File: src/rtl/mpsoc_ram_1r1w_arbiter_pkg.sv
// ----------------------------------------------------------------------------
// mpsoc_ram_arb_pkg
//   Shared types and helpers for the 1R1W RAM arbiter slice.
//   - arb_state_t : controller state (clear sweep, then normal traffic)
//   - clog2()     : bit width needed to hold a port index
// ----------------------------------------------------------------------------
package mpsoc_ram_arb_pkg;

    typedef enum logic {
        ST_INIT = 1'b0,
        ST_RUN  = 1'b1
    } arb_state_t;

    // Width of an index in the range 0..n-1 (at least 1 bit).
    function automatic int unsigned clog2(input int unsigned n);
        int unsigned w;
        w = 1;
        for (int unsigned i = 1; i < 32; i++) begin
            if ((64'd1 << i) < 64'(n)) begin
                w = i + 1;
            end
        end
        return w;
    endfunction

endpackage

File: src/rtl/mpsoc_ram_1r1w_arbiter_rr.sv
// ----------------------------------------------------------------------------
// mpsoc_rr_arbiter
//   Combinational round-robin pick: the first requester found when scanning
//   upward (with wrap) from ptr_i wins.
//   Ports:
//     req_i   [N-1:0]    request vector
//     ptr_i   [IDW-1:0]  highest-priority port this cycle
//     gnt_o   [N-1:0]    one-hot grant (all zero when no request)
//     id_o    [IDW-1:0]  index of the granted port
//     valid_o            a grant was issued
// ----------------------------------------------------------------------------
module mpsoc_rr_arbiter
    import mpsoc_ram_arb_pkg::*;
#(
    parameter  int unsigned N   = 4,
    localparam int unsigned IDW = clog2(N)
) (
    input  logic [N-1:0]   req_i,
    input  logic [IDW-1:0] ptr_i,
    output logic [N-1:0]   gnt_o,
    output logic [IDW-1:0] id_o,
    output logic           valid_o
);

    int unsigned idx;
    logic        found;

    always_comb begin
        gnt_o = '0;
        id_o  = '0;
        found = 1'b0;
        idx   = 0;
        for (int unsigned i = 0; i < N; i++) begin
            idx = (32'(ptr_i) + i) % N;
            if (!found && req_i[idx]) begin
                found      = 1'b1;
                gnt_o[idx] = 1'b1;
                id_o       = IDW'(idx);
            end
        end
        valid_o = found;
    end

endmodule

File: src/rtl/mpsoc_ram_1r1w_arbiter.sv
// ----------------------------------------------------------------------------
// mpsoc_ram_1r1w_arbiter
//   Shares one 1R1W RAM (registered read, byte-enable write) among NPORTS
//   requesters with independent round-robin write and read arbitration.
//   After reset the whole array is cleared (2**ABITS cycles) before any
//   request is granted. Read data returns one cycle after the read grant,
//   tagged by a one-hot rvalid_o for the winning port.
//
//   Optional build macro: MPSOC_RAM_ARB_BYPASS_EN
//     When defined, a same-cycle write/read to the same address forwards the
//     written bytes into the returned read data.
//
//   Ports:
//     clk_i, rst_i                 clock, async active-high reset
//     init_done_o                  clear sweep finished
//     wreq_i/waddr_i/wdata_i/wbe_i per-port write requests (flattened)
//     wgnt_o                       one-hot write accept (commits this edge)
//     rreq_i/raddr_i               per-port read requests (flattened)
//     rgnt_o                       one-hot read accept
//     rvalid_o/rdata_o             read return, one cycle after rgnt_o
//     ram_*_o / ram_dout_i         RAM macro interface
// ----------------------------------------------------------------------------
module mpsoc_ram_1r1w_arbiter
    import mpsoc_ram_arb_pkg::*;
#(
    parameter  int unsigned NPORTS = 4,
    parameter  int unsigned ABITS  = 10,
    parameter  int unsigned DBITS  = 32,
    localparam int unsigned BBITS  = (DBITS + 7) / 8
) (
    input  logic                      clk_i,
    input  logic                      rst_i,
    output logic                      init_done_o,

    input  logic [NPORTS-1:0]         wreq_i,
    input  logic [NPORTS*ABITS-1:0]   waddr_i,
    input  logic [NPORTS*DBITS-1:0]   wdata_i,
    input  logic [NPORTS*BBITS-1:0]   wbe_i,
    output logic [NPORTS-1:0]         wgnt_o,

    input  logic [NPORTS-1:0]         rreq_i,
    input  logic [NPORTS*ABITS-1:0]   raddr_i,
    output logic [NPORTS-1:0]         rgnt_o,
    output logic [NPORTS-1:0]         rvalid_o,
    output logic [DBITS-1:0]          rdata_o,

    output logic [ABITS-1:0]          ram_waddr_o,
    output logic [DBITS-1:0]          ram_din_o,
    output logic                      ram_we_o,
    output logic [BBITS-1:0]          ram_be_o,
    output logic [ABITS-1:0]          ram_raddr_o,
    input  logic [DBITS-1:0]          ram_dout_i
);

    localparam int unsigned IDW = clog2(NPORTS);

    arb_state_t       state_q, state_d;
    logic [ABITS-1:0] clr_cnt_q, clr_cnt_d;
    logic [IDW-1:0]   wptr_q, wptr_d;
    logic [IDW-1:0]   rptr_q, rptr_d;
    logic             rvld_q, rvld_d;
    logic [IDW-1:0]   rid_q, rid_d;

    logic [NPORTS-1:0] w_gnt, r_gnt;
    logic [IDW-1:0]    w_id, r_id;
    logic              w_vld, r_vld;
    logic              run;
    logic              we_c;

    logic [ABITS-1:0] w_addr, r_addr;
    logic [DBITS-1:0] w_data;
    logic [BBITS-1:0] w_be;

    function automatic logic [IDW-1:0] next_ptr(input logic [IDW-1:0] id);
        return (id == IDW'(NPORTS - 1)) ? '0 : id + 1'b1;
    endfunction

    mpsoc_rr_arbiter #(.N(NPORTS)) u_warb (
        .req_i   (wreq_i),
        .ptr_i   (wptr_q),
        .gnt_o   (w_gnt),
        .id_o    (w_id),
        .valid_o (w_vld)
    );

    mpsoc_rr_arbiter #(.N(NPORTS)) u_rarb (
        .req_i   (rreq_i),
        .ptr_i   (rptr_q),
        .gnt_o   (r_gnt),
        .id_o    (r_id),
        .valid_o (r_vld)
    );

    // Winner's fields, selected from the flattened port buses.
    assign w_addr = waddr_i[32'(w_id) * ABITS +: ABITS];
    assign w_data = wdata_i[32'(w_id) * DBITS +: DBITS];
    assign w_be   = wbe_i  [32'(w_id) * BBITS +: BBITS];
    assign r_addr = raddr_i[32'(r_id) * ABITS +: ABITS];

    assign run         = (state_q == ST_RUN);
    assign init_done_o = run;
    assign wgnt_o      = run ? w_gnt : '0;
    assign rgnt_o      = run ? r_gnt : '0;
    assign ram_raddr_o = r_addr;

    // The sweep write strobe is held off while reset is asserted so the RAM
    // sees no write until the controller is actually running the sweep.
    assign ram_we_o    = we_c & ~rst_i;

    assign rvalid_o    = rvld_q ? (NPORTS'(1) << rid_q) : '0;

    always_comb begin
        state_d     = state_q;
        clr_cnt_d   = clr_cnt_q;
        wptr_d      = wptr_q;
        rptr_d      = rptr_q;
        rvld_d      = 1'b0;
        rid_d       = rid_q;
        we_c        = 1'b0;
        ram_waddr_o = w_addr;
        ram_din_o   = w_data;
        ram_be_o    = w_be;

        case (state_q)
            ST_INIT: begin
                we_c        = 1'b1;
                ram_waddr_o = clr_cnt_q;
                ram_din_o   = '0;
                ram_be_o    = '1;
                clr_cnt_d   = clr_cnt_q + 1'b1;
                if (clr_cnt_q == '1) begin
                    state_d = ST_RUN;
                end
            end
            ST_RUN: begin
                we_c = w_vld;
                if (w_vld) begin
                    wptr_d = next_ptr(w_id);
                end
                if (r_vld) begin
                    rptr_d = next_ptr(r_id);
                    rvld_d = 1'b1;
                    rid_d  = r_id;
                end
            end
            default: state_d = ST_INIT;
        endcase
    end

    always_ff @(posedge clk_i or posedge rst_i) begin
        if (rst_i) begin
            state_q   <= ST_INIT;
            clr_cnt_q <= '0;
            wptr_q    <= '0;
            rptr_q    <= '0;
            rvld_q    <= 1'b0;
            rid_q     <= '0;
        end else begin
            state_q   <= state_d;
            clr_cnt_q <= clr_cnt_d;
            wptr_q    <= wptr_d;
            rptr_q    <= rptr_d;
            rvld_q    <= rvld_d;
            rid_q     <= rid_d;
        end
    end

`ifdef MPSOC_RAM_ARB_BYPASS_EN
    // Write bytes captured alongside a same-address read; they override the
    // (stale) RAM output when the read data returns.
    logic [BBITS-1:0] byp_be_q, byp_be_d;
    logic [DBITS-1:0] byp_data_q, byp_data_d;

    always_comb begin
        byp_data_d = w_data;
        byp_be_d   = '0;
        if (run && w_vld && r_vld && (w_addr == r_addr)) begin
            byp_be_d = w_be;
        end
    end

    always_ff @(posedge clk_i or posedge rst_i) begin
        if (rst_i) begin
            byp_be_q   <= '0;
            byp_data_q <= '0;
        end else begin
            byp_be_q   <= byp_be_d;
            byp_data_q <= byp_data_d;
        end
    end

    always_comb begin
        rdata_o = '0;
        if (rvld_q) begin
            for (int unsigned b = 0; b < DBITS; b++) begin
                rdata_o[b] = byp_be_q[b / 8] ? byp_data_q[b] : ram_dout_i[b];
            end
        end
    end
`else
    always_comb begin
        rdata_o = '0;
        if (rvld_q) begin
            rdata_o = ram_dout_i;
        end
    end
`endif

endmodule

File: config.mk
export PLATFORM = asap7
export DESIGN_NAME = mpsoc_ram_1r1w_arbiter
export DESIGN_NICKNAME = d
export VERILOG_FILES = /design/src/rtl/mpsoc_ram_1r1w_arbiter_pkg.sv /design/src/rtl/mpsoc_ram_1r1w_arbiter_rr.sv /design/src/rtl/mpsoc_ram_1r1w_arbiter.sv
export SDC_FILE = /design/constraint.sdc
export NUM_CORES = 1
export LEC_CHECK = 0
export ABC_AREA = 1
export BUFFER_PORTS_ARGS = -buffer_cell BUFx2_ASAP7_75t_R
export CORE_AREA = 0.8 0.8 13.7 13.9
export CORNER = BC
export DETAILED_ROUTE_END_ITERATION = 12
export DIE_AREA = 0 0 14.5 14.7
export PLACE_DENSITY_LB_ADDON = 0.15
export SLEW_MARGIN = 5
export SYNTH_ARGS = -nofsm -noshare
export SYNTH_HDL_FRONTEND = slang
export SYNTH_SLANG_ARGS = --single-unit
File: constraint.sdc
# times in ps, capacitances in fF
create_clock -name clk_i -period 438 [get_ports clk_i]
set_input_delay 87.6 -clock clk_i [delete_from_list [all_inputs] [get_ports clk_i]]
set_output_delay 87.6 -clock clk_i [all_outputs]
set_load 5 [all_outputs]
File: asap7_excerpts/config.mk
# Some lines of asap7/config.mk
# The design's config.mk overrides what is set with ?=.
export DONT_USE_CELLS          = *x1p*_ASAP7* *xp*_ASAP7*
export DONT_USE_CELLS          += SDF* ICG*
export MIN_ROUTING_LAYER       ?= M2
export MIN_CLK_ROUTING_LAYER   ?= M4
export MAX_ROUTING_LAYER       ?= M7
File: asap7_excerpts/tech.lef
# Some lines of asap7/lef/asap7_tech_1x_201209.lef
LAYER M2
  TYPE ROUTING ;
  DIRECTION HORIZONTAL ;
  WIDTH 0.018 ;
  PITCH 0.045 0.036 ;
END M2
LAYER M3
  TYPE ROUTING ;
  DIRECTION VERTICAL ;
  PITCH 0.036 ;
  WIDTH 0.018 ;
END M3
LAYER M4
  TYPE ROUTING ;
  DIRECTION HORIZONTAL ;
  PITCH 0.048 ;
  WIDTH 0.024 ;
END M4
LAYER M5
  TYPE ROUTING ;
  DIRECTION VERTICAL ;
  PITCH 0.048 ;
  WIDTH 0.024 ;
END M5
LAYER M6
  TYPE ROUTING ;
  DIRECTION HORIZONTAL ;
  PITCH 0.064 ;
  WIDTH 0.032 ;
END M6
LAYER M7
  TYPE ROUTING ;
  DIRECTION VERTICAL ;
  PITCH 0.064 ;
  WIDTH 0.032 ;
  TYPE ROUTING ;
  DIRECTION VERTICAL ;
END M7
# Some lines of asap7/lef/asap7sc7p5t_28_R_1x_220121a.lef
SITE asap7sc7p5t
  CLASS CORE ;
  SIZE 0.054 BY 0.270 ;
END asap7sc7p5t
File: asap7_excerpts/setRC.tcl
# Some lines of asap7/setRC.tcl
# kohm/um and fF/um, for estimates until the routed wires are extracted.
set_layer_rc -layer M2 -resistance 4.62311E-02 -capacitance 1.84542E-01
set_layer_rc -layer M3 -resistance 3.63251E-02 -capacitance 1.53955E-01
set_layer_rc -layer M4 -resistance 2.03083E-02 -capacitance 1.89434E-01
set_layer_rc -layer M5 -resistance 1.93005E-02 -capacitance 1.71593E-01
set_layer_rc -layer M6 -resistance 1.18619E-02 -capacitance 1.76146E-01
set_layer_rc -layer M7 -resistance 1.25311E-02 -capacitance 1.47030E-01
set_wire_rc -signal -resistance 3.23151E-02 -capacitance 1.73323E-01
set_wire_rc -clock -resistance 5.13971E-02 -capacitance 1.44549E-01
File: asap7_excerpts/cells.lib
/* Excerpt of the cell library that the flow read, with its values unchanged. It holds, for a
   selection of cell families, the type with the most instances after synthesis of run 1. It also
   covers part of the worst setup path after layout of run 1. Some of that path's arcs have their
   delay table, in full. All files have the units and conditions of the first. Other cells,
   attributes and tables are omitted. */
/* asap7/lib/NLDM/asap7sc7p5t_AO_RVT_FF_nldm_211120.lib.gz */
library (asap7sc7p5t_AO_RVT_FF_nldm_211120) {
  delay_model : table_lookup;
  capacitive_load_unit (1,ff);
  leakage_power_unit : "1pW";
  time_unit : "1ps";
  voltage_unit : "1V";
  nom_temperature : 0;
  nom_voltage : 0.77;
  operating_conditions (PVT_0P77V_0C) {
    process : 1;
    temperature : 0;
    voltage : 0.77;
  }
  lu_table_template (delay_template_7x7_x1) {
    variable_1 : input_net_transition;
    variable_2 : total_output_net_capacitance;
  }
  cell (AO21x1_ASAP7_75t_R) {
    area : 0.08748;
    pin (Y) {
      direction : output;
      function : "(A1 * A2) + (B)";
      max_capacitance : 46.08;
      timing () {
        related_pin : "A2";
        timing_sense : positive_unate;
        timing_type : combinational;
        cell_rise (delay_template_7x7_x1) {
          index_1 ("5, 10, 20, 40, 80, 160, 320");
          index_2 ("0.72, 1.44, 2.88, 5.76, 11.52, 23.04, 46.08");
          values ( \
            "12.3905, 14.6609, 18.7278, 26.4243, 41.5564, 71.7318, 132", \
            "13.773, 16.0403, 20.1113, 27.8128, 42.9539, 73.1253, 133.401", \
            "15.9433, 18.2661, 22.3658, 30.0145, 45.1426, 75.31, 135.583", \
            "18.6427, 20.9522, 25.113, 32.9493, 48.1292, 78.3025, 138.572", \
            "22.2918, 24.644, 28.7704, 36.5386, 51.8416, 82.3442, 142.557", \
            "26.7957, 29.3292, 33.5759, 41.3537, 56.4963, 86.8103, 147.537", \
            "31.6977, 34.6586, 39.2014, 47.1008, 62.3716, 92.7601, 153.257" \
          );
        }
      }
    }
    pin (A1) {
      direction : input;
      capacitance : 0.620008;
    }
    pin (A2) {
      direction : input;
      capacitance : 0.634173;
    }
    pin (B) {
      direction : input;
      capacitance : 0.634463;
    }
  }
  cell (AOI21x1_ASAP7_75t_R) {
    area : 0.11664;
    leakage_power () {
      value : 80.7926;
    }
    pin (Y) {
      direction : output;
      function : "(!A1 * !B) + (!A2 * !B)";
      max_capacitance : 23.04;
    }
    pin (A1) {
      direction : input;
      capacitance : 1.23979;
    }
    pin (A2) {
      direction : input;
      capacitance : 1.08977;
    }
    pin (B) {
      direction : input;
      capacitance : 1.24162;
    }
  }
}
/* asap7/lib/NLDM/asap7sc7p5t_INVBUF_RVT_FF_nldm_220122.lib.gz */
library (asap7sc7p5t_INVBUF_RVT_FF_nldm_211120) {
  cell (INVx1_ASAP7_75t_R) {
    area : 0.04374;
    leakage_power () {
      value : 32.6162;
    }
    pin (Y) {
      direction : output;
      function : "!A";
      max_capacitance : 46.08;
    }
    pin (A) {
      direction : input;
      capacitance : 0.683716;
    }
  }
}
/* asap7/lib/NLDM/asap7sc7p5t_SIMPLE_RVT_FF_nldm_211120.lib.gz */
library (asap7sc7p5t_SIMPLE_RVT_FF_nldm_250407) {
  lu_table_template (delay_template_7x7) {
    variable_1 : input_net_transition;
    variable_2 : total_output_net_capacitance;
  }
  cell (AND2x2_ASAP7_75t_R) {
    area : 0.08748;
    cell_leakage_power : 91.3895;
    leakage_power () {
      value : 91.3895;
    }
    pin (Y) {
      direction : output;
      function : "(A * B)";
      max_capacitance : 92.16;
    }
    pin (A) {
      direction : input;
      capacitance : 0.565527;
    }
    pin (B) {
      direction : input;
      capacitance : 0.577011;
    }
  }
  cell (NAND2x1_ASAP7_75t_R) {
    area : 0.08748;
    cell_leakage_power : 73.0228;
    leakage_power () {
      value : 73.0228;
    }
    pin (Y) {
      direction : output;
      function : "(!A) + (!B)";
      max_capacitance : 46.08;
      timing () {
        related_pin : "B";
        timing_sense : negative_unate;
        timing_type : combinational;
        cell_rise (delay_template_7x7) {
          index_1 ("5, 10, 20, 40, 80, 160, 320");
          index_2 ("0.72, 1.44, 2.88, 5.76, 11.52, 23.04, 46.08");
          values ( \
            "6.22961, 8.31209, 12.2772, 19.9626, 35.14, 65.3641, 125.764", \
            "7.80387, 9.91639, 13.8902, 21.6295, 36.8554, 67.1283, 127.512", \
            "10.0462, 12.84, 17.2648, 25.0184, 40.2995, 70.6058, 131.058", \
            "13.3297, 16.99, 22.7989, 31.8865, 47.2529, 77.6117, 138.115", \
            "18.2496, 23.0692, 30.6842, 42.7136, 61.0688, 91.7357, 152.261", \
            "25.8527, 32.0535, 42.1948, 58.0262, 82.2779, 119.461, 180.477", \
            "38.1517, 46.3585, 59.5284, 80.5217, 112.785, 161.697, 236.168" \
          );
        }
      }
    }
    pin (A) {
      direction : input;
      capacitance : 1.07898;
    }
    pin (B) {
      direction : input;
      capacitance : 1.08055;
    }
  }
  cell (NOR2x1_ASAP7_75t_R) {
    area : 0.08748;
    cell_leakage_power : 45.8729;
    leakage_power () {
      value : 45.8729;
    }
    pin (Y) {
      direction : output;
      function : "(!A * !B)";
      max_capacitance : 46.08;
      timing () {
        related_pin : "B";
        timing_sense : negative_unate;
        timing_type : combinational;
        cell_fall (delay_template_7x7) {
          index_1 ("5, 10, 20, 40, 80, 160, 320");
          index_2 ("0.72, 1.44, 2.88, 5.76, 11.52, 23.04, 46.08");
          values ( \
            "5.76459, 7.58798, 11.061, 17.8188, 31.1867, 57.8425, 111.108", \
            "7.09374, 9.07232, 12.5792, 19.3799, 32.7821, 59.4597, 112.744", \
            "8.81029, 11.4265, 15.6103, 22.5113, 35.9617, 62.696, 115.993", \
            "11.1162, 14.5169, 20.0074, 28.5541, 42.3803, 69.1332, 122.453", \
            "14.1667, 18.6409, 25.8586, 37.1815, 54.4579, 82.1005, 135.469", \
            "18.2503, 24.149, 33.5791, 48.4299, 71.3225, 106.142, 161.47", \
            "23.5388, 31.4111, 43.8414, 63.4648, 93.5587, 139.744, 209.659" \
          );
        }
      }
    }
    pin (A) {
      direction : input;
      capacitance : 1.08944;
    }
    pin (B) {
      direction : input;
      capacitance : 1.10419;
    }
  }
}
Word level (Yosys, flattened, before mapping)
Cells that the tools add are included.
Word-level totals
  output and inout bits: 102
  word-level logic and storage cells: 142
  register bits: 18
  input port bits: 266
Cells by class
  add/sub/neg operators: 9
  multiply operators: 2
  multiplexer cells: 70
  bitwise gates (word level): 9
  reductions and logical operators: 22
  equality and inequality tests: 3
  shift-type cells: 5
  order comparisons: 16
Operator list (number)
  variable part select 128 x 8 -> 32 bit: 1
  variable part select 40 x 7 -> 10 bit: 2
  two-way mux 32 bit: 2
  two-way mux 4 bit: 12
  two-way mux 1 bit: 28
  < comparator 2 x 3 -> 1 bit (second input constant): 8
  bitwise OR 4 bit: 6
  two-way mux 2 bit: 10
  binary-select mux 1 bit (select 2 bit): 8
  demux 1 bit (select 2 bit): 8
  >= comparator 2 x 1 -> 1 bit (second input constant): 8
  variable part select 16 x 5 -> 4 bit: 1
  logical AND 1 bit: 14
  adder 10 x 1 -> 10 bit (second input constant): 1
  equality test 10 bit (second input constant): 1
  multiplier 2 x 3 -> 5 bit (second input constant): 2
  two-way mux 10 bit: 1
  adder 2 x 1 -> 2 bit (second input constant): 4
  adder 2 bit (second input constant): 4
  logical NOT 1 bit: 6
  equality test 2 bit (second input constant): 2
  AND reduction 2 bit: 2
  << shifter 1 x 2 -> 4 bit (first input constant): 1
  NOT 1 bit: 2
  2 further kinds: 2

Longest topological paths before layout
Gate-level depths: netlist of run 1.
  word-level depth: 15
  mapped depth: 14

Cells and area by module
From an unflattened synthesis of run 1, not the netlist that was laid out.
Unflattened totals
  cells, all modules: 656
  area, all modules: 71.704 um^2
Modules (own cells, without submodules)
  mpsoc_ram_1r1w_arbiter: cells an instance 502, instances 1, seq. area each 6.823 um^2, area each 54.442 um^2
  mpsoc_rr_arbiter: cells an instance 77, instances 2, seq. area each 0.000 um^2, area each 8.631 um^2

Worst setup path before layout of run 1
OpenSTA, ideal clock, no wires.
  kind: input port to output port
  start: in wreq_i[3]
  end: out ram_waddr_o[9]
  cell stages on the path: 12
  arrival: 277.1 ps
  path slack: 73.3 ps
  path buffers: 2
  path through: INVx1 -> NOR2x1 -> OAI21x1 -> NAND2x2 -> NOR2x1 -> NAND2x1 -> OAI21x1 -> BUFx3 -> BUFx4f -> AOI21x1 -> AOI21x1 -> AOI21x1
Between the ends
  longest elaborated chain between the ends: 15
RTL lines
  from (decl): line mpsoc_ram_1r1w_arbiter.sv:35  | input logic [NPORTS-1:0] wreq_i,
  binary-select mux 1 bit (select 2 bit): line mpsoc_ram_1r1w_arbiter_rr.sv:35  | if (!found && req_i[idx]) begin
  two-way mux 1 bit (implied by the code): line mpsoc_ram_1r1w_arbiter_rr.sv:35
  two-way mux 1 bit: line mpsoc_ram_1r1w_arbiter_rr.sv:35
  logical NOT 1 bit: line mpsoc_ram_1r1w_arbiter_rr.sv:35
  logical AND 1 bit: line mpsoc_ram_1r1w_arbiter_rr.sv:35
  two-way mux 1 bit: line mpsoc_ram_1r1w_arbiter_rr.sv:35
  logical NOT 1 bit: line mpsoc_ram_1r1w_arbiter_rr.sv:35
  logical AND 1 bit: line mpsoc_ram_1r1w_arbiter_rr.sv:35
  two-way mux 1 bit: line mpsoc_ram_1r1w_arbiter_rr.sv:35
  logical NOT 1 bit: line mpsoc_ram_1r1w_arbiter_rr.sv:35
  logical AND 1 bit: line mpsoc_ram_1r1w_arbiter_rr.sv:35
  two-way mux 2 bit (*): line mpsoc_ram_1r1w_arbiter_rr.sv:35
  multiplier 2 x 3 -> 5 bit (*): line mpsoc_ram_1r1w_arbiter.sv:95  | assign w_addr = waddr_i[32'(w_id) * ABITS +: ABITS];
  variable part select 40 x 7 -> 10 bit (*): line mpsoc_ram_1r1w_arbiter.sv:95
  two-way mux 10 bit (*): line mpsoc_ram_1r1w_arbiter.sv:124  | case (state_q)
  to (decl): line mpsoc_ram_1r1w_arbiter.sv:47  | output logic [ABITS-1:0] ram_waddr_o,
Every way passes the cells marked *; elsewhere a longest branch is shown, timed or not. The select of a mux whose other input is x is not followed.

Worst setup path after layout of run 1
  start: reg wptr_q[1]
  end: out ram_din_o[23]
Between the ends
  longest elaborated chain between the ends: 14
RTL lines
  from (decl): line mpsoc_ram_1r1w_arbiter.sv:59  | logic [IDW-1:0] wptr_q, wptr_d;
  from (signal assigned): line mpsoc_ram_1r1w_arbiter.sv:161  | wptr_q <= wptr_d;
  branches (longest 11 deep; another with adder 2 x 1 -> 2 bit)
  two-way mux 2 bit (*): line mpsoc_ram_1r1w_arbiter_rr.sv:35
  variable part select 128 x 8 -> 32 bit (*): line mpsoc_ram_1r1w_arbiter.sv:96  | assign w_data = wdata_i[32'(w_id) * DBITS +: DBITS];
  two-way mux 32 bit (*): line mpsoc_ram_1r1w_arbiter.sv:124
  to (decl): line mpsoc_ram_1r1w_arbiter.sv:48  | output logic [DBITS-1:0] ram_din_o,
Mark *: on every way between the ends. The select of a mux whose other input is x is not followed.

Cells and area after synthesis of run 1, for the excerpt's cell types
Instances and area
  NAND2x1: number 218, total area 19.071 um^2
  INVx1: number 89, total area 3.893 um^2
  AOI21x1: number 88, total area 10.264 um^2
  AO21x1: number 83, total area 7.261 um^2
  AND2x2: number 48, total area 4.199 um^2
  NOR2x1: number 47, total area 4.112 um^2
  other types (20): number 178, total area 24.699 um^2
  all cells: number 751, total area 73.498 um^2

Cell delays on the worst setup path of the routed design of run 1
With extracted wires. A load is pins plus wire; the timer also models wire resistance, so a delay can differ from the table's value at that load.
Launch
  kind: flip-flop to output port
  launch clock arrival: 37.5 ps
Arc by arc
  DFFASRHQNx1: arc CLK->QN, edges rise->fall, input wire delay 0.0 ps, input slew 14.6 ps, output load 7.45 fF, arc delay 63.2 ps, output arrival 100.7 ps
  INVx1: arc A->Y, edges fall->rise, input wire delay 0.9 ps, input slew 51.0 ps, output load 5.02 fF, arc delay 30.8 ps, output arrival 132.4 ps
  OAI21x1: arc B->Y, edges rise->fall, input wire delay 0.5 ps, input slew 41.9 ps, output load 5.57 fF, arc delay 26.6 ps, output arrival 159.5 ps
  NAND2x2: arc A->Y, edges fall->rise, input wire delay 0.2 ps, input slew 35.5 ps, output load 5.00 fF, arc delay 22.0 ps, output arrival 181.7 ps
  NOR2x1: arc B->Y, edges rise->fall, input wire delay 0.4 ps, input slew 26.1 ps, output load 1.14 fF, arc delay 11.1 ps, output arrival 193.2 ps
  NAND2x1: arc B->Y, edges fall->rise, input wire delay 0.1 ps, input slew 14.7 ps, output load 1.45 fF, arc delay 11.3 ps, output arrival 204.6 ps
  OAI21x1: arc B->Y, edges rise->fall, input wire delay 0.1 ps, input slew 17.3 ps, output load 7.11 fF, arc delay 22.6 ps, output arrival 227.3 ps
  BUFx6f: arc A->Y, edges fall->fall, input wire delay 1.0 ps, input slew 38.0 ps, output load 32.47 fF, arc delay 25.0 ps, output arrival 253.3 ps
  NAND2x1: arc B->Y, edges fall->rise, input wire delay 19.3 ps, input slew 67.1 ps, output load 0.72 fF, arc delay 16.6 ps, output arrival 289.2 ps
  AO21x1: arc A2->Y, edges rise->rise, input wire delay 0.1 ps, input slew 18.1 ps, output load 1.34 fF, arc delay 17.5 ps, output arrival 306.7 ps
  AOI21x1: arc A1->Y, edges rise->fall, input wire delay 0.1 ps, input slew 11.5 ps, output load 0.62 fF, arc delay 7.7 ps, output arrival 314.5 ps
  BUFx2: arc A->Y, edges fall->fall, input wire delay 0.0 ps, input slew 29.6 ps, output load 5.75 fF, arc delay 25.9 ps, output arrival 340.4 ps
End of the path
  arrival: 341.7 ps
  required time: 350.4 ps
  path slack: 8.7 ps

==> impl_metrics.json, run 1 <==
{
  "synth_top_area_share_pct": 25.95,
  "drt_iter0_markers": 156,
  "use_m3_pct": 23.02,
  "routed_wl_um": 2251,
  "synth_top_cell_by_area": "NAND2x1",
  "htreeDepth": 1,
  "hold_class": "flop to flop",
  "diodes": 0,
  "wl_m4_um": 351,
  "pwr-share-clk_pct": 8.1,
  "path_class": "flop to output port",
  "finish.utilization_pct": 61.84,
  "cts-root-buf": "BUFx4",
  "instances_no_fill": 1207,
  "die_h_um": 14.70,
  "busiest_layer": "M2",
  "syn_inst": 751,
  "clk_latency_ps": 38,
  "grt-ovfl-total": 0,
  "grt_pass1_vias": 7156,
  "rr_worst_depth": 9,
  "fillers": 1085,
  "switching_share_pct": 52.40,
  "cellPowerDensity_nw_per_um2": 4079,
  "initial_core_util_pct": 44.13,
  "ys_ff_latch": 18,
  "place_inst": 1203,
  "fin_skew_ps": 1.583,
  "dr_wl_m3_um": 932,
  "worst-path-buf-inv": 3,
  "drc": 0,
  "cp.required_ps": 350,
  "core.rowCount": 48,
  "numPortBuffers": 367,
  "drv_cap": 0,
  "fmax_mhz": 2330,
  "grt_usage_pct": 12.46,
  "share_comb_of_total_power_pct": 82.1,
  "end_kind": "output port",
  "critPathMaxStageDelay_ps": 63,
  "worstReg2RegEnd": "rptr_q[0]",
  "seq_power_share_pct": 9.7,
  "synth_warnings": 1,
  "clockBufferDepth": 2,
  "use_m4_pct": 4.596,
  "hp-start": "clr_cnt_q[1]",
  "cp_cell_sequence": "INVx1 > OAI21x1 > NAND2x2 > NOR2x1 > NAND2x1 > OAI21x1 > BUFx6f > NAND2x1 > AO21x1 > AOI21x1 > BUFx2",
  "cts.sinks": 18,
  "synthArstFlopShare_pct": 100.0,
  "startpoint": "wptr_q[1]",
  "worstSetupEndpoint": "ram_din_o[23]",
  "numCtsBuffers": 3,
  "ys_types": 26,
  "wl_m2_um": 766,
  "ys_top_cells_by_area": "NAND2x1, AOI21x1, AO21x1",
  "viasPerCell": 6.181,
  "grt_pass1_wl_um": 3465,
  "core_area_um2": 166.6,
  "synth_area_um2": 73.50,
  "die_x_um": 14.50,
  "power_w": 0.0004202,
  "drive_gt1_share_pct": 42.21,
  "path_depth": 11,
  "tns_ps": 0,
  "hold_buffers": 0,
  "min_period_ps": 429.3,
  "yosysMostFrequentCell": "NAND2x1",
  "ys_seq_area_share_pct": 9.284,
  "path_clk_slew_ps": 15,
  "drv_slew": 0,
  "synth_top_flop_cell": "DFFASRHQNx1",
  "critPathArrivalTime_ps": 342,
  "nets": 1379,
  "drtAntennaViolNets": 0,
  "cts_tree": "done",
  "fin_crit_sh_pct": 98.01,
  "routedWlPerCell_um": 1.865,
  "tightest_slew_ps": 205.8,
  "r2r-start": "rptr_q[1]",
  "grt_max_degree": 50,
  "ir_drop_v": 0.001435,
  "dr_total_vias": 7460,
  "p_int_w": 0.0001999,
  "dp_hpwl_um": 1890,
  "gr-usage-m2_pct": 28.28,
  "place_congestion": 0.6005,
  "critical_path.slowest_cell": "DFFASRHQNx1",
  "postSynthAreaPerCell_um2": 0.09787,
  "status": "finished clean",
  "slew_headroom_pct": 35.69,
  "first_pass_iters": 4,
  "syn2layout_area_growth_pct": 40.15,
  "switching_power_w": 0.0002202,
  "p_leak_nw": 64.31,
  "hold_viol_final": 0,
  "ys_top_cells_by_count": "NAND2x1, INVx1, AOI21x1",
  "crit_fanout": 26,
  "io_pins": 368,
  "setup_violations": 0,
  "rrSetupSlack_ps": 158,
  "startpoint_type": "flop",
  "path_delay_family": "buffers and inverters",
  "dieArea_um2": 213.2
}
==> layout by cell type (no fill, tap or decap) <==
cell type	n
BUFx2	367
NAND2x1	217
INVx1	89
AOI21x1	88
AO21x1	83
AND2x2	48
NOR2x1	47
OAI21x1	39
NOR3x1	22
DFFASRHQNx1	18
TIEHIx1	18
BUFx3	13
BUFx6f	10
XOR2x2	9
AND3x1	9
OA21x2	8
NAND3x1	6
NAND2x2	3
OR2x2	3
BUFx4	3
XNOR2x2	2
AND4x1	2
OR4x1	2
INVx4	1
AO22x1	1
AND5x1	1
BUFx12f	1
BUFx4f	1
==> power by group through the flow <==
stage	clock, W	combinational [W]	sequential, W
6_report	0.0000342	0.000345	0.0000409
5_1_grt	0.0000369	0.000361	0.0000409
4_1_cts	0.0000348	0.000342	0.0000409
3_5_place_dp	0	0.000341	0.0000419
3_3_place_gp	0	0.000340	0.0000419
2_1_floorplan	0	0.000253	0.0000415
==> flip-flops by register name (all words and copies together) (netlist names) <==
| name | count |
|---|---|
| rptr_q | 2 |
| init_done_o | 1 |
| rvld_q | 1 |
| wptr_q | 2 |
| rid_q | 2 |
| clr_cnt_q | 10 |
==> what timing repair did <==
action / CTS / global route
gates resized for setup: 0 / 7
setup buffers: 0 / 1
setup endpoints to repair: 0 / 46
==> cell type report <==
class                   count  area [um2]  share of cell area, %
tie cells                  18      0.7873                 0.7643
inverters                  90       3.980                  3.864
flip-flops and latches     18       6.823                  6.624
multi-input cells         590       58.58                  56.87
repair buffers            392       29.73                  28.86
well taps                  96       2.799                  2.718
clock buffers               3      0.3062                 0.2972
==> kinds of logic after synthesis <==
kind of cell / count (synthesis) / share of synthesized area, %
compound gates: 219 / 31.32
xor+xnor: 11 / 2.400
buf+inv: 142 / 11.03
flops: 18 / 9.284
other cells: 1 / 0.05951
simple gates: 360 / 45.90
==> routing by layer <==
layer  up-vias  part of all wire [%]
M6           0                     0
M7           -                     0
M2        3607                    34
M1        3080                     -
M3         560                    41
M5           2                   8.9
M4         211                    16
==> worst min path at each step <==
stage                              end  slack (ps)  depth (start not counted)
after detailed placement  clr_cnt_q[1]          43                          1
after global placement    clr_cnt_q[1]          42                          1
final                     clr_cnt_q[1]          43                          1
after global routing      clr_cnt_q[1]          44                          1
after CTS                 clr_cnt_q[1]          43                          1
after floorplan           clr_cnt_q[1]          41                          1
==> metrics by stage <==
stage / hold WS (ps) / setup WS, ps / area [um2]
floorplan: 40.75 / 73.31 / 74.24
global placement: 42.21 / 31.69 / 102.4
detailed placement: 42.58 / 30.18 / 102.4
CTS: 42.89 / 5.473 / 102.7
global route: 44.19 / -0.5818 / 103.0
finish: 43.08 / 8.728 / 103.0
No activity file was read; power rests on OpenSTA's default activity.
==> run 2, diff against run 1 <==
--- a/config.mk
+++ b/config.mk
@@ -6,7 +6,7 @@
 export NUM_CORES = 1
 export LEC_CHECK = 0
 export ABC_AREA = 1
-export BUFFER_PORTS_ARGS = -buffer_cell BUFx2_ASAP7_75t_R
+export BUFFER_PORTS_ARGS = -buffer_cell BUFx3_ASAP7_75t_R
 export CORE_AREA = 0.8 0.8 13.7 13.9
 export CORNER = BC
 export DETAILED_ROUTE_END_ITERATION = 12
==> run 2 against run 1 <==
- clock power rose by 36%
- first-iteration DRC count fell by 19%
- via count rose by 3.0%
- maximum frequency rose by 1.4%
- core utilization rose by 3.6 points
- wire length rose by 2.1%
- global-route usage rose by 0.17 points
==> impl_metrics.json, run 2 (same netlist as run 1, synthesis figures left out) <==
{
  "seq_power_share_pct": 8.9,
  "diodes": 0,
  "cts-root-buf": "BUFx4",
  "critPathArrivalTime_ps": 336,
  "cp.required_ps": 350,
  "dr_total_vias": 7685,
  "holdPathStages": 1,
  "switching_power_w": 0.0002240,
  "worstSetupEndpoint": "ram_din_o[21]",
  "drive_gt1_share_pct": 42.61,
  "routedWlPerCell_um": 1.894,
  "path_delay_family": "buffers and inverters",
  "min_period_ps": 423.5,
  "instances_no_fill": 1213,
  "fmax_mhz": 2361,
  "hp-start": "clr_cnt_q[1]",
  "path_class": "flop to output port",
  "finish.utilization_pct": 65.47,
  "largest_reg_flops": 10,
  "top_register": "clr_cnt_q",
  "drc": 0,
  "dieArea_um2": 213.2,
  "hold_buffers": 0,
  "critical_path.slowest_cell": "DFFASRHQNx1",
  "dp_slack_ps": 28.63,
  "htreeDepth": 1,
  "crit_fanout": 20,
  "rr_worst_depth": 13,
  "cellPowerDensity_nw_per_um2": 4196,
  "critPathMaxStageDelay_ps": 42,
  "rrSetupSlack_ps": 155,
  "drt_iter0_markers": 126,
  "drtAntennaViolNets": 0,
  "grt_max_degree": 50,
  "core.rowCount": 48,
  "grt_pass1_wl_um": 3519,
  "fin_area_um2": 109.0,
  "cp_cell_sequence": "BUFx4f > INVx4 > NAND2x1 > NAND2x1 > NOR2x1 > NOR2x1 > AOI21x1 > AOI21x1 > BUFx6f > BUFx6f > NAND2x1 > AO21x1 > AOI21x1 > BUFx3",
  "place_inst": 1206,
  "end_kind": "output port",
  "cts_tree": "done",
  "setup_violations": 0,
  "die_x_um": 14.50,
  "path_clk_slew_ps": 16,
  "die_h_um": 14.70,
  "fin_skew_ps": 1.881,
  "p_int_w": 0.0002335,
  "fin_crit_sh_pct": 96.69,
  "hold_class": "flop to flop",
  "nets": 1384,
  "core_area_um2": 166.6,
  "place_congestion": 0.5949,
  "dp_hpwl_um": 1945,
  "cts.sinks": 18,
  "worstReg2RegEnd": "wptr_q[1]",
  "switching_share_pct": 48.96,
  "share_comb_of_total_power_pct": 80.9,
  "pwr-share-clk_pct": 10.2,
  "layout_common_cells": "BUFx3, NAND2x1, INVx1, AOI21x1, AO21x1",
  "viasPerCell": 6.336,
  "r2r-start": "wptr_q[0]",
  "worst-path-buf-inv": 5,
  "clk_latency_ps": 38,
  "path_depth": 14,
  "drv_cap": 0,
  "syn2layout_area_growth_pct": 48.36,
  "status": "finished clean",
  "p_leak_nw": 74.17,
  "mostFrequentLayoutCell": "BUFx3",
  "tightest_slew_ps": 166.7,
  "place_area_um2": 108.0,
  "numCtsBuffers": 3,
  "numPortBuffers": 367,
  "first_pass_iters": 2,
  "setup_slack_ps": 14.49,
  "startpoint_type": "flop",
  "io_pins": 368,
  "ir_drop_v": 0.001496,
  "grt-ovfl-total": 0,
  "clockBufferDepth": 2,
  "slew_headroom_pct": 47.92,
  "drv_slew": 0,
  "wl_m4_um": 371,
  "routed_wl_um": 2298,
  "startpoint": "wptr_q[0]",
  "grt_pass1_vias": 7240,
  "grt_usage_pct": 12.62,
  "hold_viol_final": 0,
  "initial_core_util_pct": 44.13,
  "dr_wl_m3_um": 941,
  "fillers": 1062,
  "wl_m2_um": 772
}
[run 2: how the worst min path moves through the flow]
stage,slack (ps),endpoint
after global placement,43,clr_cnt_q[1]
after detailed placement,43,clr_cnt_q[1]
after CTS,43,clr_cnt_q[1]
final,43,clr_cnt_q[1]
after global routing,45,clr_cnt_q[1]
after floorplan,41,clr_cnt_q[1]
[run 2: timing repair]
item,4_1_cts,5_1_grt
setup buffers,0,2
endpoints found under the setup margin,0,46
gates resized for setup,0,6
[run 2: area by class of cell]
cell class,count,area [um2],share of cell area [%]
Clock buffer,4,0.4811,0.4412
Tie cell,18,0.7873,0.7220
Multi-Input combinational cell,590,58.64,53.78
Tap cell,96,2.799,2.567
Inverter,90,3.980,3.650
Sequential cell,18,6.823,6.258
Timing Repair Buffer,397,35.53,32.58
[run 2: through the flow]
step           power (W)  setup TNS, ps  hold WS [ps]
3_3_place_gp   0.0004049              0         42.59
2_1_floorplan  0.0002949              0         40.75
3_5_place_dp   0.0004060              0         43.23
4_1_cts        0.0004522              0         43.48
5_1_grt        0.0004760         -1.344         45.18
6_report       0.0004576              0         43.35
[run 2: worst register-to-register path: stages (launching register included)]
cell and delay [ps]:
DFFASRHQNx1 42, BUFx4f 25, INVx4 25, NAND2x1 10, NAND2x1 16, NOR2x1 20
OAI21x1 23, NOR2x1 15, NAND2x1 15, NAND2x2 21, NAND2x2 27, NOR2x1 17
NOR2x1 14, OAI21x1 9
[run 2: metal layers]
layer / share of wire (%) / GRT usage (%)
M7: 0 / 0
M2: 34 / 28.94
M5: 9.3 / 5.750
M6: 0 / 0
M4: 16 / 5.231
M3: 41 / 22.27
[run 2: power by group through the flow]
stage | Combinational, W | Sequential (W) | Clock (W)
after floorplan | 0.000253 | 0.0000415 | 0
after global placement | 0.000363 | 0.0000419 | 0
after detailed placement | 0.000364 | 0.0000419 | 0
after CTS | 0.000365 | 0.0000409 | 0.0000464
after global routing | 0.000387 | 0.0000409 | 0.0000480
final | 0.000370 | 0.0000409 | 0.0000466
==> run 3, diff against run 2 <==
--- a/config.mk
+++ b/config.mk
@@ -7,10 +7,10 @@
 export LEC_CHECK = 0
 export ABC_AREA = 1
 export BUFFER_PORTS_ARGS = -buffer_cell BUFx3_ASAP7_75t_R
-export CORE_AREA = 0.8 0.8 13.7 13.9
+export CORE_AREA = 0.8 0.8 10 19.2
 export CORNER = BC
 export DETAILED_ROUTE_END_ITERATION = 12
-export DIE_AREA = 0 0 14.5 14.7
+export DIE_AREA = 0 0 10.8 20
 export PLACE_DENSITY_LB_ADDON = 0.15
 export SLEW_MARGIN = 5
 export SYNTH_ARGS = -nofsm -noshare
==> run 3 against run 2 <==
- the flow now finishes with violations (negative setup slack)
- count of clock-buffer cells in the layout is 1 lower
- register-to-register slack worse by 12 ps
- final cell count is 2.1% higher
- flip-flop and latch count stayed put
- critical path type unchanged
==> impl_metrics.json, run 3 (same netlist as run 1, synthesis figures left out) <==
{
  "hold_class": "flop to flop",
  "drive_gt1_share_pct": 41.89,
  "cp_cell_sequence": "BUFx4f > INVx4 > NAND2x1 > NAND2x1 > NOR2x1 > NOR2x1 > AOI21x1 > AOI21x1 > BUFx8 > NAND2x1 > AO21x1 > AOI21x1 > BUFx3",
  "syn2layout_area_growth_pct": 48.38,
  "fmax_mhz": 2264,
  "routed_wl_um": 2145,
  "diodes": 0,
  "p_leak_nw": 73.23,
  "startpoint_type": "flop",
  "grt_pass1_wl_um": 3375,
  "cts.sinks": 18,
  "htreeDepth": 1,
  "ctsResizeCount": 0,
  "grt_usage_pct": 11.78,
  "place_area_um2": 108.5,
  "io_pins": 368,
  "dieArea_um2": 216.0,
  "core_area_um2": 168.5,
  "setup_slack_ps": -3.608,
  "min_period_ps": 441.6,
  "drt_iter0_markers": 130,
  "layout_common_cells": "BUFx3, NAND2x1, INVx1, AOI21x1, AO21x1",
  "drtAntennaViolNets": 0,
  "crit_fanout": 42,
  "hold_viol_final": 0,
  "grt-ovfl-total": 0,
  "grt_pass1_vias": 7437,
  "clockBufferDepth": 2,
  "fin_area_um2": 109.1,
  "dr_wl_m3_um": 949,
  "tns_ps": -3.923,
  "slew_headroom_pct": 43.76,
  "nets": 1371,
  "routedWlPerCell_um": 1.731,
  "wl_m2_um": 666,
  "mostFrequentLayoutCell": "BUFx3",
  "ir_drop_v": 0.002168,
  "rsz0062_at_grt": "no",
  "initial_core_util_pct": 43.61,
  "clk_latency_ps": 37,
  "setup_violations": 3,
  "wl_m4_um": 328,
  "end_kind": "output port",
  "status": "complete, but fails checks",
  "fin_crit_sh_pct": 100.8,
  "numPortBuffers": 367,
  "critPathArrivalTime_ps": 354,
  "drv_cap": 0,
  "drv_slew": 0,
  "place_congestion": 0.5850,
  "first_pass_iters": 2,
  "drc": 0,
  "tightest_slew_ps": 180.0,
  "top_register": "clr_cnt_q",
  "viasPerCell": 6.007,
  "die_x_um": 10.80,
  "dp_hpwl_um": 1812,
  "cellPowerDensity_nw_per_um2": 4006,
  "critPathMaxStageDelay_ps": 42,
  "largest_reg_flops": 10,
  "violations": "negative setup slack",
  "dr_total_vias": 7443,
  "hold_buffers": 0,
  "cts_setup_buffers": 0,
  "path_clk_slew_ps": 15,
  "numCtsBuffers": 3,
  "cts-root-buf": "BUFx4",
  "cp.required_ps": 350,
  "grt_max_degree": 50,
  "cts_tree": "done",
  "critical_path.slowest_cell": "DFFASRHQNx1",
  "die_h_um": 20,
  "fin_skew_ps": 1.580,
  "path_class": "flop to output port",
  "core.rowCount": 68
}
[run 3: cell types whose count changed in the layout (fill, tap and decap cells not counted), sizes merged]
| cell | previous run | this run |
|---|---|---|
| BUF | 401 | 387 |
[run 3: metal layers]
layer / part of all wire (%) / vias up / GRT usage [%]
M1: - / 3064 / -
M2: 31 / 3624 / 25.76
M3: 44 / 544 / 22.19
M4: 15 / 211 / 4.516
M5: 9.3 / 0 / 5.429
M6: 0 / 0 / 0
M7: 0 / - / 0
[run 3: where the power goes]
group | switching (W) | leakage [nW] | internal, W
clock | 0.0000180 | 0.228 | 0.0000165
combinational | 0.000199 | 71.0 | 0.000163
sequential | 0.000000608 | 1.97 | 0.0000403
total | 0.000217 | 73.2 | 0.000220
[run 3: worst max-delay path, delay by kind of cell, from the launching register on]
| kind | cells | cell delay [ps] |
|---|---|---|
| buf+inv | 4 | 94 |
| compound gates | 4 | 56 |
| simple gates | 5 | 85 |
| flops | 1 | 42 |
[run 3: final cells by class]
cell class | instances | area [um2]
clock buffers | 3 | 0.3062
fillers | 1058 | 59.49
inverters | 90 | 3.980
multi-input cells | 590 | 58.64
flip-flops and latches | 18 | 6.823
well taps | 136 | 3.966
tie cells | 18 | 0.7873
repair buffers | 384 | 34.55
[run 3: path summary, 6_finish.rpt]
path	startpoint	endpoint	slack, ps	cells after the start
max	wptr_q[0]	ram_din_o[0]	-4	13
min	clr_cnt_q[1]	clr_cnt_q[1]	43	1
max reg2reg	wptr_q[0]	wptr_q[1]	143	13
min reg2reg	clr_cnt_q[1]	clr_cnt_q[1]	43	1
max in group asynchronous	rst_i	clr_cnt_q[2]	343	2
min in group asynchronous	rst_i	wptr_q[1]	75	2
[run 3: stage by stage]
stage          hold slack (ps)  power [W]  cells  worst slack [ps]  utilization (%)
6_report                 42.71  0.0004369   1239            -3.608            64.71
5_1_grt                  44.84  0.0004549   1239             1.466            64.71
4_1_cts                  42.78  0.0004352   1239             6.367            64.55
3_5_place_dp             42.45  0.0004009   1236             33.82            64.37
3_3_place_gp             41.93  0.0003983   1236             37.46            64.37
2_1_floorplan            40.75  0.0002949    768             73.31                -
